This run uses the IHP SG13G2 PDK with a modified .lib file. The gates' delay, capacitance and power values were changed, so the results differ from those of the original IHP SG13G2. The other PDK files (.lef, .gds, wire RC) are unchanged.

--- src/rtl/mem_arb_pkg.sv ---
// Shared constants and port-index type for the two-port memory arbiter.
package mem_arb_pkg;

   localparam int unsigned ADDR_W_DEF = 6;
   localparam int unsigned DATA_W_DEF = 32;

   typedef enum logic {
      PORT0 = 1'b0,
      PORT1 = 1'b1
   } port_t;

   // Opposite port index; used by the round-robin decision.
   function automatic port_t other_port(input port_t p);
      return (p == PORT0) ? PORT1 : PORT0;
   endfunction

endpackage : mem_arb_pkg

--- src/rtl/mem_arb_pick.sv ---
// Combinational winner selection from the two request bits, the
// last-granted pointer and the arbitration mode (fixed or round-robin).
module mem_arb_pick
   import mem_arb_pkg::*;
(
   input  logic  req0,
   input  logic  req1,
   input  port_t last,
   input  logic  rr_en,
   output logic  valid_c,
   output port_t winner_c
);

   always_comb begin
      valid_c  = req0 | req1;
      winner_c = PORT0;
      if (req0 && req1) begin
         // Under contention only round-robin mode looks at the pointer.
         winner_c = rr_en ? other_port(last) : PORT0;
      end else if (req1) begin
         winner_c = PORT1;
      end
   end

endmodule : mem_arb_pick

--- src/rtl/mem_arb.sv ---
// Two-port single-memory arbiter with same-cycle grant and one-cycle read return.
// Define MEM_ARB_RR_EN for round-robin contention; default is fixed priority (port 0).
module mem_arb
   import mem_arb_pkg::*;
#(
   parameter int unsigned ADDR_W = ADDR_W_DEF,
   parameter int unsigned DATA_W = DATA_W_DEF
) (
   input  logic              clk,
   input  logic              rst_n,

   input  logic              p0_req,
   input  logic              p0_we,
   input  logic [ADDR_W-1:0] p0_addr,
   input  logic [DATA_W-1:0] p0_wdata,
   output logic              p0_gnt,
   output logic              p0_rvalid,
   output logic [DATA_W-1:0] p0_rdata,

   input  logic              p1_req,
   input  logic              p1_we,
   input  logic [ADDR_W-1:0] p1_addr,
   input  logic [DATA_W-1:0] p1_wdata,
   output logic              p1_gnt,
   output logic              p1_rvalid,
   output logic [DATA_W-1:0] p1_rdata,

   output logic              mem_we,
   output logic [ADDR_W-1:0] mem_addr,
   output logic [DATA_W-1:0] mem_wdata,
   input  logic [DATA_W-1:0] mem_rdata
);

`ifdef MEM_ARB_RR_EN
   localparam logic RR_EN = 1'b1;
`else
   localparam logic RR_EN = 1'b0;
`endif

   port_t             last_q;
   port_t             owner_q;
   logic              pend_q;
   logic [ADDR_W-1:0] addr_q;
   logic [DATA_W-1:0] wdata_q;
   logic [DATA_W-1:0] p0_rdata_q;
   logic [DATA_W-1:0] p1_rdata_q;

   logic              pick_valid_c;
   port_t             pick_port_c;
   logic              sel_we_c;
   logic [ADDR_W-1:0] sel_addr_c;
   logic [DATA_W-1:0] sel_wdata_c;
   logic              rd_start_c;

   // Requests are masked while reset is held so no grant escapes.
   mem_arb_pick u_pick (
      .req0     (p0_req & rst_n),
      .req1     (p1_req & rst_n),
      .last     (last_q),
      .rr_en    (RR_EN),
      .valid_c  (pick_valid_c),
      .winner_c (pick_port_c)
   );

   // Grant decode and memory-side mux; idle cycles replay the last address/data.
   always_comb begin
      p0_gnt      = 1'b0;
      p1_gnt      = 1'b0;
      sel_we_c    = p0_we;
      sel_addr_c  = p0_addr;
      sel_wdata_c = p0_wdata;
      if (pick_port_c == PORT1) begin
         sel_we_c    = p1_we;
         sel_addr_c  = p1_addr;
         sel_wdata_c = p1_wdata;
      end
      if (pick_valid_c) begin
         p0_gnt = (pick_port_c == PORT0);
         p1_gnt = (pick_port_c == PORT1);
      end
      rd_start_c = pick_valid_c & ~sel_we_c;
      mem_we     = pick_valid_c & sel_we_c;
      mem_addr   = pick_valid_c ? sel_addr_c  : addr_q;
      mem_wdata  = pick_valid_c ? sel_wdata_c : wdata_q;
   end

   // Response steering: memory data is passed through in the response cycle
   // and captured so the port's rdata holds afterwards.
   always_comb begin
      p0_rvalid = pend_q & (owner_q == PORT0);
      p1_rvalid = pend_q & (owner_q == PORT1);
      p0_rdata  = p0_rvalid ? mem_rdata : p0_rdata_q;
      p1_rdata  = p1_rvalid ? mem_rdata : p1_rdata_q;
   end

   // Pointer, owner, outstanding-read flag and held bus values.
   always_ff @(posedge clk or negedge rst_n) begin
      if (!rst_n) begin
         last_q     <= PORT1;
         owner_q    <= PORT0;
         pend_q     <= 1'b0;
         addr_q     <= '0;
         wdata_q    <= '0;
         p0_rdata_q <= '0;
         p1_rdata_q <= '0;
      end else begin
         pend_q <= rd_start_c;
         if (pick_valid_c) begin
            last_q  <= pick_port_c;
            addr_q  <= sel_addr_c;
            wdata_q <= sel_wdata_c;
         end
         if (rd_start_c) begin
            owner_q <= pick_port_c;
         end
         if (p0_rvalid) begin
            p0_rdata_q <= mem_rdata;
         end
         if (p1_rvalid) begin
            p1_rdata_q <= mem_rdata;
         end
      end
   end

endmodule : mem_arb

--- config.mk ---
export PLATFORM = ihp-sg13g2
export DESIGN_NAME = mem_arb
export DESIGN_NICKNAME = d
export VERILOG_FILES = /design/src/rtl/mem_arb_pkg.sv /design/src/rtl/mem_arb_pick.sv /design/src/rtl/mem_arb.sv
export SDC_FILE = /design/constraint.sdc
export NUM_CORES = 1
export LEC_CHECK = 0
export BUFFER_PORTS_ARGS = -buffer_cell sg13g2_buf_4
export CORE_ASPECT_RATIO = 0.6
export CORE_UTILIZATION = 48
export DETAILED_ROUTE_END_ITERATION = 10
export LIB_FILES = /design/modified/sg13g2_stdcell_typ_1p20V_25C.lib
export PLACE_DENSITY = 0.81
export SYNTH_ARGS = -nofsm -noshare
export SYNTH_HDL_FRONTEND = slang
export SYNTH_SLANG_ARGS = --single-unit
--- constraint.sdc ---
create_clock -name clk -period 0.9 [get_ports clk]
set_clock_uncertainty 0.2 [all_clocks]
set_input_delay 0.09 -clock clk [delete_from_list [all_inputs] [get_ports clk]]
set_output_delay 0.09 -clock clk [all_outputs]
set_load 0.01 [all_outputs]
--- ihp-sg13g2_excerpts/config.mk ---
# From ihp-sg13g2/config.mk (excerpt)
# A value set with ?= is a default, which the design's own settings replace.
export DONT_USE_CELLS += \
sg13g2_lgcp_1 \
sg13g2_sighold \
sg13g2_slgcp_1 \
sg13g2_dfrbp_2
export IO_PLACER_V ?= Metal2
export IO_PLACER_H ?= Metal3
export MIN_ROUTING_LAYER    ?= Metal2
export MAX_ROUTING_LAYER    ?= Metal5
--- ihp-sg13g2_excerpts/tech.lef ---
# From ihp-sg13g2/lef/sg13g2_tech.lef (excerpt)
LAYER Metal2
  TYPE ROUTING ;
  DIRECTION VERTICAL ;
  PITCH 0.48 ;
  WIDTH 0.20 ;
END Metal2
LAYER Metal3
  TYPE ROUTING ;
  DIRECTION HORIZONTAL ;
  PITCH 0.42 ;
  WIDTH 0.20 ;
END Metal3
LAYER Metal4
  TYPE ROUTING ;
  DIRECTION VERTICAL ;
  PITCH 0.48 ;
  WIDTH 0.20 ;
END Metal4
LAYER Metal5
  TYPE ROUTING ;
  DIRECTION HORIZONTAL ;
  PITCH 0.42 ;
  WIDTH 0.20 ;
END Metal5
# From ihp-sg13g2/lef/sg13g2_stdcell.lef (excerpt)
SITE CoreSite
  CLASS CORE ;
  SIZE 0.48 BY 3.78 ;
END CoreSite
--- ihp-sg13g2_excerpts/setRC.tcl ---
# From ihp-sg13g2/setRC.tcl (excerpt)
# kohm/um and pF/um, for estimates until the routed wires are extracted.
set_layer_rc -layer Metal2 -resistance 2.53519E-03 -capacitance 1.69121E-04
set_layer_rc -layer Metal3 -resistance 1.54329E-03 -capacitance 1.82832E-04
set_layer_rc -layer Metal4 -resistance 6.31424E-04 -capacitance 1.66454E-04
set_layer_rc -layer Metal5 -resistance 6.84051E-04 -capacitance 8.57431E-05
set_wire_rc -signal -resistance 2.07259E-03 -capacitance 1.73072E-04
set_wire_rc -clock -resistance 2.48603E-03 -capacitance 1.44812E-04
--- ihp-sg13g2_excerpts/modified/cells.lib ---
/* modified .lib: these are not the original PDK's values */
/* An excerpt, not the whole library; the values are the modified ones that the flow read. It holds,
   for a selection of cell families, the type with the most total area after synthesis (run 1). Some
   cells of the worst setup path after synthesis (run 1) are included. Some of that path's arcs have
   their delay table, with only the index points near the path's slews and loads. Where several
   tables fit an arc's edges, the slowest sets its delay; tables that set no delay on this path are
   left out. The other tables are samples, cut to their first index points. Other cells, attributes
   and tables are omitted. */
/* /design/modified/sg13g2_stdcell_typ_1p20V_25C.lib (modified) */
library (sg13g2_stdcell_typ_1p20V_25C) {
  delay_model : table_lookup;
  capacitive_load_unit (1,pf);
  leakage_power_unit : "1pW";
  time_unit : "1ns";
  voltage_unit : "1V";
  input_threshold_pct_fall : 50;
  input_threshold_pct_rise : 50;
  nom_voltage : 1.2;
  output_threshold_pct_fall : 50;
  output_threshold_pct_rise : 50;
  slew_lower_threshold_pct_fall : 20;
  slew_lower_threshold_pct_rise : 20;
  slew_upper_threshold_pct_fall : 80;
  slew_upper_threshold_pct_rise : 80;
  power_lut_template (POWER_7x7ds1) {
    variable_1 : input_transition_time;
    variable_2 : total_output_net_capacitance;
  }
  lu_table_template (TIMING_DELAY_7x7ds1) {
    variable_1 : input_net_transition;
    variable_2 : total_output_net_capacitance;
  }
  power_lut_template (passive_POWER_7x1ds1) {
    variable_1 : input_transition_time;
  }
  cell (sg13g2_a22oi_1) {
    area : 10.8486;
    cell_leakage_power : 58.3233;
    pin (Y) {
      direction : "output";
      function : "!((A1*A2)+(B1*B2))";
      max_capacitance : 0.3;
      timing () {
        related_pin : "B1";
        timing_sense : negative_unate;
        timing_type : combinational;
        when : "(A1 * !A2)";
        cell_rise (TIMING_DELAY_7x7ds1) {
          index_1 ("0.0186, 0.0966");
          index_2 ("0.001, 0.0234");
          values ( \
            "0.0741159, 0.246071", \
            "0.113872, 0.292795" \
          );
        }
      }
    }
    pin (A1) {
      direction : "input";
      capacitance : 0.00328983;
      rise_capacitance : 0.0032654;
      fall_capacitance : 0.00331425;
    }
    pin (A2) {
      direction : "input";
      capacitance : 0.00328143;
      rise_capacitance : 0.00333588;
      fall_capacitance : 0.00322699;
    }
    pin (B1) {
      direction : "input";
      capacitance : 0.00322014;
      rise_capacitance : 0.00336555;
      fall_capacitance : 0.00307474;
    }
    pin (B2) {
      direction : "input";
      capacitance : 0.00319631;
      rise_capacitance : 0.00326352;
      fall_capacitance : 0.00312912;
    }
  }
  cell (sg13g2_and2_1) {
    area : 9.072;
    cell_leakage_power : 60.5484;
    pin (X) {
      direction : "output";
      function : "(A*B)";
      max_capacitance : 0.3;
      timing () {
        related_pin : "B";
        timing_sense : positive_unate;
        timing_type : combinational;
        cell_fall (TIMING_DELAY_7x7ds1) {
          index_1 ("0.0186, 0.0966");
          index_2 ("0.001, 0.0234");
          values ( \
            "0.0688182, 0.132121", \
            "0.10905, 0.173619" \
          );
        }
      }
    }
    pin (A) {
      direction : "input";
      capacitance : 0.00200862;
      rise_capacitance : 0.00201005;
      fall_capacitance : 0.00200718;
    }
    pin (B) {
      direction : "input";
      capacitance : 0.00200353;
      rise_capacitance : 0.00204571;
      fall_capacitance : 0.00196136;
    }
  }
  cell (sg13g2_buf_4) {
    area : 14.5152;
    cell_leakage_power : 161.93;
    pin (X) {
      direction : "output";
      function : "A";
      max_capacitance : 1.2;
      timing () {
        related_pin : "A";
        timing_sense : positive_unate;
        timing_type : combinational;
        cell_fall (TIMING_DELAY_7x7ds1) {
          index_1 ("0.0186, 0.0966, 0.174");
          index_2 ("0.001, 0.0936, 0.156");
          values ( \
            "0.0512046, 0.10385, 0.132888", \
            "0.081873, 0.135345, 0.164512", \
            "0.10211, 0.157293, 0.186434" \
          );
        }
      }
    }
    pin (A) {
      direction : "input";
      capacitance : 0.00355406;
      rise_capacitance : 0.00370483;
      fall_capacitance : 0.00340331;
    }
  }
  cell (sg13g2_buf_8) {
    area : 23.5872;
    pin (X) {
      direction : "output";
      function : "A";
      max_capacitance : 2.4;
      timing () {
        related_pin : "A";
        timing_sense : positive_unate;
        timing_type : combinational;
        cell_fall (TIMING_DELAY_7x7ds1) {
          index_1 ("0.0186, 0.0966, 0.174");
          index_2 ("0.001, 0.1872, 0.312");
          values ( \
            "0.0516935, 0.105439, 0.134728", \
            "0.0821624, 0.1369, 0.166238", \
            "0.102448, 0.15896, 0.188311" \
          );
        }
      }
    }
    pin (A) {
      direction : "input";
      capacitance : 0.00822315;
      rise_capacitance : 0.0083605;
      fall_capacitance : 0.00808581;
    }
  }
  cell (sg13g2_dfrbpq_1) {
    area : 48.9888;
    cell_leakage_power : 398.202;
    pin (Q) {
      direction : "output";
      function : "IQ";
      max_capacitance : 0.3;
      timing () {
        related_pin : "CLK";
        timing_sense : non_unate;
        timing_type : rising_edge;
        cell_rise (TIMING_DELAY_7x7ds1) {
          index_1 ("0.0186, 0.0966, 0.174");
          index_2 ("0.001, 0.0234");
          values ( \
            "0.123486, 0.175029", \
            "0.153168, 0.205165", \
            "0.173446, 0.225348" \
          );
        }
      }
    }
    pin (CLK) {
      direction : "input";
      capacitance : 0.00265889;
      rise_capacitance : 0.00285058;
      fall_capacitance : 0.00243526;
      internal_power () {
        rise_power (passive_POWER_7x1ds1) {
          index_1 ("0.0186, 0.0966, 0.174");
          values ( \
            "0.00751182, 0.00724914, 0.00726709" \
          );
        }
      }
    }
    pin (D) {
      direction : "input";
      capacitance : 0.00136284;
      rise_capacitance : 0.00135315;
      fall_capacitance : 0.00137253;
    }
    pin (RESET_B) {
      direction : "input";
      capacitance : 0.00488319;
      rise_capacitance : 0.00489273;
      fall_capacitance : 0.00487524;
    }
    ff (IQ,IQN) {
      clear : "RESET_B'";
      clocked_on : "CLK";
      next_state : "D";
    }
  }
  cell (sg13g2_inv_1) {
    area : 5.4432;
    cell_leakage_power : 42.2121;
    pin (Y) {
      direction : "output";
      function : "!(A)";
      max_capacitance : 0.3;
      timing () {
        related_pin : "A";
        timing_sense : negative_unate;
        timing_type : combinational;
        cell_rise (TIMING_DELAY_7x7ds1) {
          index_1 ("0.0186, 0.0966");
          index_2 ("0.001, 0.0234");
          values ( \
            "0.0193308, 0.0798031", \
            "0.0374434, 0.119736" \
          );
        }
      }
    }
    pin (A) {
      direction : "input";
      capacitance : 0.00246601;
      rise_capacitance : 0.00251051;
      fall_capacitance : 0.00242151;
    }
  }
  cell (sg13g2_mux2_1) {
    area : 18.144;
    cell_leakage_power : 137.95;
    pin (X) {
      direction : "output";
      function : "(!S*A0)+(S*A1)";
      max_capacitance : 0.3;
      timing () {
        related_pin : "A0";
        timing_sense : positive_unate;
        timing_type : combinational;
        cell_rise (TIMING_DELAY_7x7ds1) {
          index_1 ("0.0186, 0.0966");
          index_2 ("0.001, 0.0234");
          values ( \
            "0.0552114, 0.104564", \
            "0.0800298, 0.129615" \
          );
        }
      }
      internal_power () {
        related_pin : "S";
        rise_power (POWER_7x7ds1) {
          index_1 ("0.0186, 0.0966");
          index_2 ("0.001, 0.0234");
          values ( \
            "0.0110737, 0.011538", \
            "0.0109622, 0.011403" \
          );
        }
      }
    }
    pin (A0) {
      direction : "input";
      capacitance : 0.00247469;
      rise_capacitance : 0.00251248;
      fall_capacitance : 0.00243689;
    }
    pin (A1) {
      direction : "input";
      capacitance : 0.0025673;
      rise_capacitance : 0.00260494;
      fall_capacitance : 0.00252966;
    }
    pin (S) {
      direction : "input";
      capacitance : 0.00449478;
      rise_capacitance : 0.00453597;
      fall_capacitance : 0.00445359;
    }
  }
  cell (sg13g2_nand3_1) {
    area : 9.072;
    cell_leakage_power : 57.542;
    pin (Y) {
      direction : "output";
      function : "!(A*B*C)";
      max_capacitance : 0.3;
      timing () {
        related_pin : "A";
        timing_sense : negative_unate;
        timing_type : combinational;
        cell_fall (TIMING_DELAY_7x7ds1) {
          index_1 ("0.0186, 0.0966, 0.174");
          index_2 ("0.001, 0.0234");
          values ( \
            "0.0461261, 0.189255", \
            "0.0728916, 0.227935", \
            "0.0899149, 0.264945" \
          );
        }
      }
      internal_power () {
        related_pin : "C";
        rise_power (POWER_7x7ds1) {
          index_1 ("0.0186, 0.0966");
          index_2 ("0.001, 0.0234, 0.039");
          values ( \
            "0.00230509, 0.00231677, 0.00227794", \
            "0.002097, 0.00221219, 0.00220651" \
          );
        }
      }
    }
    pin (A) {
      direction : "input";
      capacitance : 0.00336933;
      rise_capacitance : 0.00341142;
      fall_capacitance : 0.00332725;
    }
    pin (B) {
      direction : "input";
      capacitance : 0.0035211;
      rise_capacitance : 0.00364444;
      fall_capacitance : 0.00339776;
    }
    pin (C) {
      direction : "input";
      capacitance : 0.00348563;
      rise_capacitance : 0.00362729;
      fall_capacitance : 0.00334397;
    }
  }
  cell (sg13g2_nor2b_1) {
    area : 9.072;
    cell_leakage_power : 69.0367;
    pin (Y) {
      direction : "output";
      function : "!(A+!B_N)";
      max_capacitance : 0.3;
      timing () {
        related_pin : "A";
        timing_sense : negative_unate;
        timing_type : combinational;
        cell_rise (TIMING_DELAY_7x7ds1) {
          index_1 ("0.0186, 0.0966");
          index_2 ("0.001, 0.0234");
          values ( \
            "0.0374413, 0.178173", \
            "0.0617493, 0.215562" \
          );
        }
      }
    }
    pin (A) {
      direction : "input";
      capacitance : 0.00301118;
      rise_capacitance : 0.0030873;
      fall_capacitance : 0.00293507;
    }
    pin (B_N) {
      direction : "input";
      capacitance : 0.00233391;
      rise_capacitance : 0.00236501;
      fall_capacitance : 0.00230281;
    }
  }
  cell (sg13g2_o21ai_1) {
    area : 9.072;
    cell_leakage_power : 93.7136;
    pin (Y) {
      direction : "output";
      function : "!((A1+A2)*B1)";
      max_capacitance : 0.3;
      timing () {
        related_pin : "A1";
        timing_sense : negative_unate;
        timing_type : combinational;
        cell_rise (TIMING_DELAY_7x7ds1) {
          index_1 ("0.0186, 0.0966");
          index_2 ("0.001, 0.0234");
          values ( \
            "0.0461206, 0.154303", \
            "0.0657903, 0.176662" \
          );
        }
      }
    }
    pin (A1) {
      direction : "input";
      capacitance : 0.00316926;
      rise_capacitance : 0.00325633;
      fall_capacitance : 0.00308218;
    }
    pin (A2) {
      direction : "input";
      capacitance : 0.00314016;
      rise_capacitance : 0.00331589;
      fall_capacitance : 0.00296444;
    }
    pin (B1) {
      direction : "input";
      capacitance : 0.00301705;
      rise_capacitance : 0.00310164;
      fall_capacitance : 0.00293246;
    }
  }
}
(results with the modified .lib)
Use of the excerpt's cells after synthesis (run 1)

Cells by type:

| cell type                    | count | area of all instances (sq um) |
|---|---|---|
| dfrbpq_1                     | 104   | 5094.8 |
| mux2_1                       | 64    | 1161.2 |
| nand3_1                      | 76    | 689.5 |
| a22oi_1                      | 41    | 444.8 |
| buf_4                        | 7     | 101.6 |
| buf_8                        | 4     | 94.3 |
| nor2b_1                      | 6     | 54.4 |
| and2_1                       | 2     | 18.1 |
| inv_1                        | 3     | 16.3 |
| o21ai_1                      | 1     | 9.1 |
| types not in the excerpt (5) | 61    | 524.4 |
| all cells                    | 369   | 8208.6 |

Worst setup path after synthesis (run 1), arc by arc

No wires, ideal clock.

Path kind: input-to-reg
Arrival at the input port: 0.0900 ns

Arcs:

| cell type | pins    | transitions  | input transition (ns) | load (pF) | arc delay (ns) |
|---|---|---|---|---|---|
| buf_8     | A to X  | fall to fall | 0.0000                | 0.0189    | 0.0496 |
| and2_1    | B to X  | fall to fall | 0.0181                | 0.0034    | 0.0754 |
| buf_4     | A to X  | fall to fall | 0.0250                | 0.0140    | 0.0611 |
| buf_8     | A to X  | fall to fall | 0.0214                | 0.0358    | 0.0628 |
| buf_8     | A to X  | fall to fall | 0.0237                | 0.0308    | 0.0623 |
| a22oi_1   | B1 to Y | fall to rise | 0.0223                | 0.0034    | 0.0946 |
| nand3_1   | A to Y  | rise to fall | 0.0902                | 0.0114    | 0.1420 |

Data arrival time: 0.6377 ns
Required time: 0.5756 ns
Slack: -0.0621 ns

(results with the modified .lib)
==> flow_summary.yaml, run 1 <==
run_status:
  outcome: "finished, violations left"
  violations: "negative hold slack, max-fanout violations, negative setup slack"
finish:
  synthToLayoutAreaGrowth_pct: 94.1
  fin_cells: 854
  final_core_util_pct: 96.2
  nNetsFinal: 962
  drive_gt1_share_pct: 43.7
  diodes: 0
worst_setup_path:
  r2r-start: "wdata_q[0]$_DFF_PN0_"
  path_class: "primary input to output port"
  r2r_slack_ps: -260
  endpoint_kind: "output port"
  worstPathRequired_ps: 610
  start_kind: "primary input"
  r2r_cells: 8
  crit_fanout: 7
  crit_arrival_ps: 960
  worstReg2RegEnd: "wdata_q[0]$_DFF_PN0_"
floorplan:
  nWellTaps: 0
  die_area_um2: 27800
  core-area_um2: 16600
  ios: 221
  rows: 26
  fp.dieW_um: 204
  initial_core_util_pct: 49.6
  dieHeight_um: 136
detailed_routing:
  drc: 0
  wl_um: 38500
  drt_first_pass_iters: 5
  antenna_left: 0
  vias: 6040
  wl_per_cell_um: 45.1
  vias_per_cell: 7.07
  drt-initial-drc-count: 614
power_and_ir_drop:
  powerDensity_nw_per_um2: 1080
  cellLeakagePower_nw: 166
  ir_worst_vdd_uv: 16600
logic_synthesis:
  yosysTopAreaCell: "dfrbpq_1"
  yosys-top-cells-area: "dfrbpq_1 (62%), mux2_1 (14%), nand3_1 (8.4%)"
  post_synth_instance_area_um2: 8210
  synthesis.nets: 483
  netlist_top_cells_count: "dfrbpq_1 (104), nand3_1 (76), mux2_1 (64), a22oi_1 (41), nand2b_1 (39)"
  synth_most_common_cell: "dfrbpq_1"
  synth_cell_types: 15
  synthCells: 369
  seq_area_frac_synth_pct: 62.1
  ys_warn_count: 1
  avgSynthCellArea_um2: 22.2
  yosysTopAreaCellShare_pct: 62.1
  ys_seq_elements: 104
  synth_flop_cell: "dfrbpq_1"
min_path:
  whs_path_depth: 2
  hp-class: "primary input to flip-flop"
  min-delay-start: "mem_rdata[21]"
  hold_end: "p0_rdata_q[21]$_DFF_PN0_"
place:
  port_buffers: 220
  hpwl_um: 19500
  dpl.cell_count: 686
  finalWeightedCongestion: 0.615
cts:
  cts-buffers-inserted: 17
  clkSinkCount: 104
  root_buffer: "buf_8"
  htree_levels: 4
  tritoncts: "done"
  clk_latency_ps: 230
  clk_pin_slew_worst_paths_ps: 20
  cts_buffer_depth: 2
global_route:
  grt_max_degree: 17
  grt_pass1_vias: 5397
  grt_pass1_wl_um: 44200
  antenna_found_initial: 0
  track_usage_pct: 14.8
  grt-ovfl-total: 0
sta:
  worst_pin_slew_ps: 224
  worst_slack_ps: -347
  drv_fanout: 1
  post-route-period-util_pct: 139
  period_needed_ps: 1250
  finalSetupViolCount: 172
  rsz0062_at_grt: "true"
  slew_headroom_pct: 91.1
  hold_ws_ps: -167
  drv_slew: 0
  hold_viol: 42
  clock.fmax_ghz: 0.802
job:
  drv_cap: 0
repair_timing:
action / in CTS / in global routing
endpoints found under the hold margin: 109 / 57
hold buffers: 33 / 8
setup buffers: 89 / 54
pin swaps: 47 / 38
endpoints found under the setup margin: 111 / 156
resized for setup: 81 / 97
cell families (layout without fill, tap and decap cells):
| kind of cell | after synthesis | count (layout) | synth area share, % |
|---|---|---|---|
| DFF | 104 | 104 | 62.1 |
| buffers and inverters | 33 | 518 | 4.40 |
| muxes | 64 | 64 | 14.1 |
| AOI/OAI and AO/OA | 42 | 42 | 5.53 |
| and+or+nand+nor | 126 | 126 | 13.9 |
flip-flops by register name, indices dropped and copies added (netlist names):
signal      count
addr_q          6
pend_q          1
owner_q         1
wdata_q        32
p1_rdata_q     32
p0_rdata_q     32
worst max-delay path by stage:
stage               slack [ps]               endpoint        startpoint  cells past startpoint
floorplan                  -60  wdata_q[12]$_DFF_PN0_            p0_req                      7
global placement          -120          mem_wdata[26]            p0_req                      7
detailed placement        -180          mem_wdata[31]            p1_req                      7
CTS                       -230            p0_rdata[3]  pend_q$_DFF_PN0_                      5
global route              -370  wdata_q[24]$_DFF_PN0_            p0_req                     13
finish                    -350          mem_wdata[21]            p0_req                      9
critical path, cell delays in order:
cell     delay (ps)
buf_16           50
and2_2          100
buf_2            70
buf_8            60
buf_16           60
buf_1            60
a22oi_1         130
nand3_1         210
buf_4           110
through the flow:
| step | hold WS, ps | setup WS [ps] | instance area [um2] | power [mW] | setup TNS, ps |
|---|---|---|---|---|---|
| 6_report | -167 | -347 | 15900 | 17.2 | -32060 |
| 5_1_grt | -183 | -369 | 15900 | 17.6 | -36340 |
| 4_1_cts | -199 | -229 | 15100 | 15.8 | -19590 |
| 3_5_place_dp | 33.6 | -184 | 12400 | 9.76 | -9840 |
| 3_3_place_gp | 33.6 | -122 | 12400 | 9.63 | -6440 |
| 2_1_floorplan | -33.4 | -55.4 | 8250 | 6.85 | -1320 |
routing by layer:
layer	wire length, um	GRT usage (%)	up-vias
Metal1	-	-	2388
Metal2	18400	38.0	3040
Metal3	15200	21.7	597
Metal4	4860	1.86	15
Metal5	113	0.0877	-
area by class of cell:
class / instances / area (um2)
repair buffers: 490 / 7170
flip-flops and latches: 104 / 5110
multi-input cells: 232 / 2800
clock buffers: 25 / 822
fillers: 204 / 624
inverters: 3 / 29.0
where the power goes:
group,total (mW),switching (mW),internal [mW]
registers,5.67,0.381,5.29
clock network,5.15,1.54,3.61
logic,6.33,2.21,4.12
cell usage in the layout, fill, tap and decap left out:
cell	count
and2_2	2
dfrbpq_2	9
dlygate4sd3_1	41
a22oi_1	41
nor2b_2	3
buf_16	31
buf_1	130
nor2_2	1
buf_2	52
o21ai_1	1
nand2_2	1
dfrbpq_1	95
inv_8	1
mux2_2	12
nand2b_1	39
nand3_1	76
buf_4	182
nor2_1	1
nor2b_1	3
buf_8	79
mux2_1	52
inv_1	2
(Power assumes the default switching activity.)
==> inputs of run 2 (changes only) <==
- clock period: 0.9 -> 1.4 ns (I/O delays scaled with it)
(results with the modified .lib)
==> run 2 against run 1 <==
Against the previous run:
- the run ends with max-fanout violations unresolved
- worst setup slack gained 390 ps
- count of clock-buffer cells in the layout did not move
- sequential share of layout area rose by 3.7 points
- register-to-register slack better by 520 ps
- cell area down 11%
- clock power down 38%
- routed wire length shrank 34%
- final cell count decreased by 11%
- combinational power is 54% lower
- critical path type unchanged
- critical endpoint is now mem_wdata[20]
- largest cell class unchanged
- highest routed layer unchanged
==> flow_summary.yaml, run 2 (synthesized netlist as in run 1, its figures left out) <==
sta:
  post-route-period-util_pct: 97.1
  drv_fanout: 1
  finalSetupViolCount: 0
  hold_ws_ps: 38.5
  slew_headroom_pct: 91.9
  period_needed_ps: 1360
  hold_viol: 0
  drv_slew: 0
  worst_pin_slew_ps: 202
  clock.fmax_ghz: 0.736
  worst_slack_ps: 40.6
power_and_ir_drop:
  power.internal_mw: 7.63
  ir_worst_vdd_uv: 9810
  switching_power_mw: 2.02
  pwr-share-comb_pct: 30.2
  finalPower_mw: 9.65
  swShare_pct: 20.9
  clkPwrFrac_pct: 32.8
  powerDensity_nw_per_um2: 677
  p_seq_share_pct: 37.0
  cellLeakagePower_nw: 194
global_route:
  grt_pass1_vias: 4802
  grt_max_degree: 17
  grt-ovfl-total: 0
  track_usage_pct: 12.3
  grt_pass1_wl_um: 37700
  antenna_found_initial: 0
cts:
  cts_buffer_depth: 2
  clk_latency_ps: 230
  root_buffer: "buf_8"
  tritoncts: "done"
  htree_levels: 4
  cts-buffers-inserted: 17
  clkSinkCount: 104
  clk_pin_slew_worst_paths_ps: 20
finish:
  drive_gt1_share_pct: 34.2
  final_core_util_pct: 86.1
  layout_common_cells: "buf_4 (222), dlygate4sd3_1 (113), dfrbpq_1 (104), nand3_1 (76), mux2_1 (64)"
  top_regs: "p0_rdata_q x32, p1_rdata_q x32, wdata_q x32"
  final_common_cell: "buf_4"
  fin_cells: 764
  diodes: 0
  nNetsFinal: 872
  synthToLayoutAreaGrowth_pct: 73.6
worst_setup_path:
  start_kind: "primary input"
  crit_fanout: 8
  endpoint_kind: "output port"
  crit_arrival_ps: 1020
  r2r_cells: 4
  worstPathRequired_ps: 1060
  path_class: "primary input to output port"
floorplan:
  rows: 26
  ios: 221
  initial_core_util_pct: 49.6
  die_area_um2: 27800
  dieHeight_um: 136
  core-area_um2: 16600
  fp.dieW_um: 204
  nWellTaps: 0
job:
  drv_cap: 0
detailed_routing:
  vias: 4530
  drc: 0
  drt_first_pass_iters: 4
  antenna_left: 0
  metal4WireLength_um: 628
  wl_um: 25600
  metal2_length_um: 13700
  drt-initial-drc-count: 323
  wl_metal3_um: 11300
  vias_per_cell: 5.93
  wl_per_cell_um: 33.5
  dr.max_layer_used: "Metal5"
place:
  place_ws_ps: 133
  hpwl_um: 17700
  finalWeightedCongestion: 0.594
  dpl.cell_count: 625
  port_buffers: 220
run_status:
  outcome: "finished, violations left"
  violations: "max-fanout violations"
min_path:
  hp-class: "primary input to async pin"
## run 2: cell count changes in the layout (fill, tap and decap cells not counted), moves of 3 or more
| cell | change |
|---|---|
| dfrbpq_2 | -9 |
| nor2b_1 | +3 |
| dlygate4sd3_1 | +72 |
| mux2_1 | +12 |
| buf_2 | -31 |
| dfrbpq_1 | +9 |
| buf_8 | -78 |
| buf_16 | -15 |
| buf_4 | +40 |
| buf_1 | -78 |
| mux2_2 | -12 |
| nor2b_2 | -3 |
## run 2: power groups by stage
stage / combinational [mW] / sequential (mW) / clock, mW
2_1_floorplan: 0.888 / 3.51 / 0
3_3_place_gp: 2.41 / 3.54 / 0
3_5_place_dp: 2.44 / 3.58 / 0
4_1_cts: 2.86 / 3.56 / 3.18
5_1_grt: 3.08 / 3.61 / 3.30
6_report: 2.92 / 3.57 / 3.17
## run 2: per-stage QoR
stage	instance area (um2)	setup TNS [ps]
3_3_place_gp	11600	0
4_1_cts	14200	0
6_report	14300	0
3_5_place_dp	11600	0
5_1_grt	14300	-18.6
2_1_floorplan	8210	0
## run 2: path summary, 6_finish.rpt
check | startpoint | to | slack, ps
worst max-delay path | p1_req | mem_wdata[20] | 40
worst min-delay path | rst_n | wdata_q[24]$_DFF_PN0_ | 40
worst max register to register | wdata_q[20]$_DFF_PN0_ | wdata_q[20]$_DFF_PN0_ | 260
worst min register to register | p0_rdata_q[18]$_DFF_PN0_ | p0_rdata_q[18]$_DFF_PN0_ | 40
max in group asynchronous | rst_n | p0_rdata_q[2]$_DFF_PN0_ | 410
min in group clk | p0_rdata_q[18]$_DFF_PN0_ | p0_rdata_q[18]$_DFF_PN0_ | 40
## run 2: timing repair
item | in CTS | in global routing
setup endpoints to repair | 5 | 21
hold endpoints to repair | 105 | 0
gates resized for setup | 2 | 6
pin swaps | 0 | 3
hold buffers | 113 | 0
setup buffers | 0 | 1
## run 2: layout make-up
type | count | area (um2)
Timing Repair Buffer | 400 | 5560
Multi-Input combinational cell | 232 | 2760
Inverter | 3 | 16.3
Fill cell | 476 | 2300
Sequential cell | 104 | 5090
Clock buffer | 25 | 822
## run 2: metal layers
metal	up-vias	global-route usage (%)
Metal1	2201	-
Metal2	2210	32.3
Metal3	117	18.9
Metal4	2	0.118
Metal5	-	0
## run 2: critical path: stages
cell and delay [ps]:
buf_4 60, nor2b_1 120, buf_2 120, buf_1 180
nand3_1 160, nand3_1 90, buf_2 80, buf_4 80
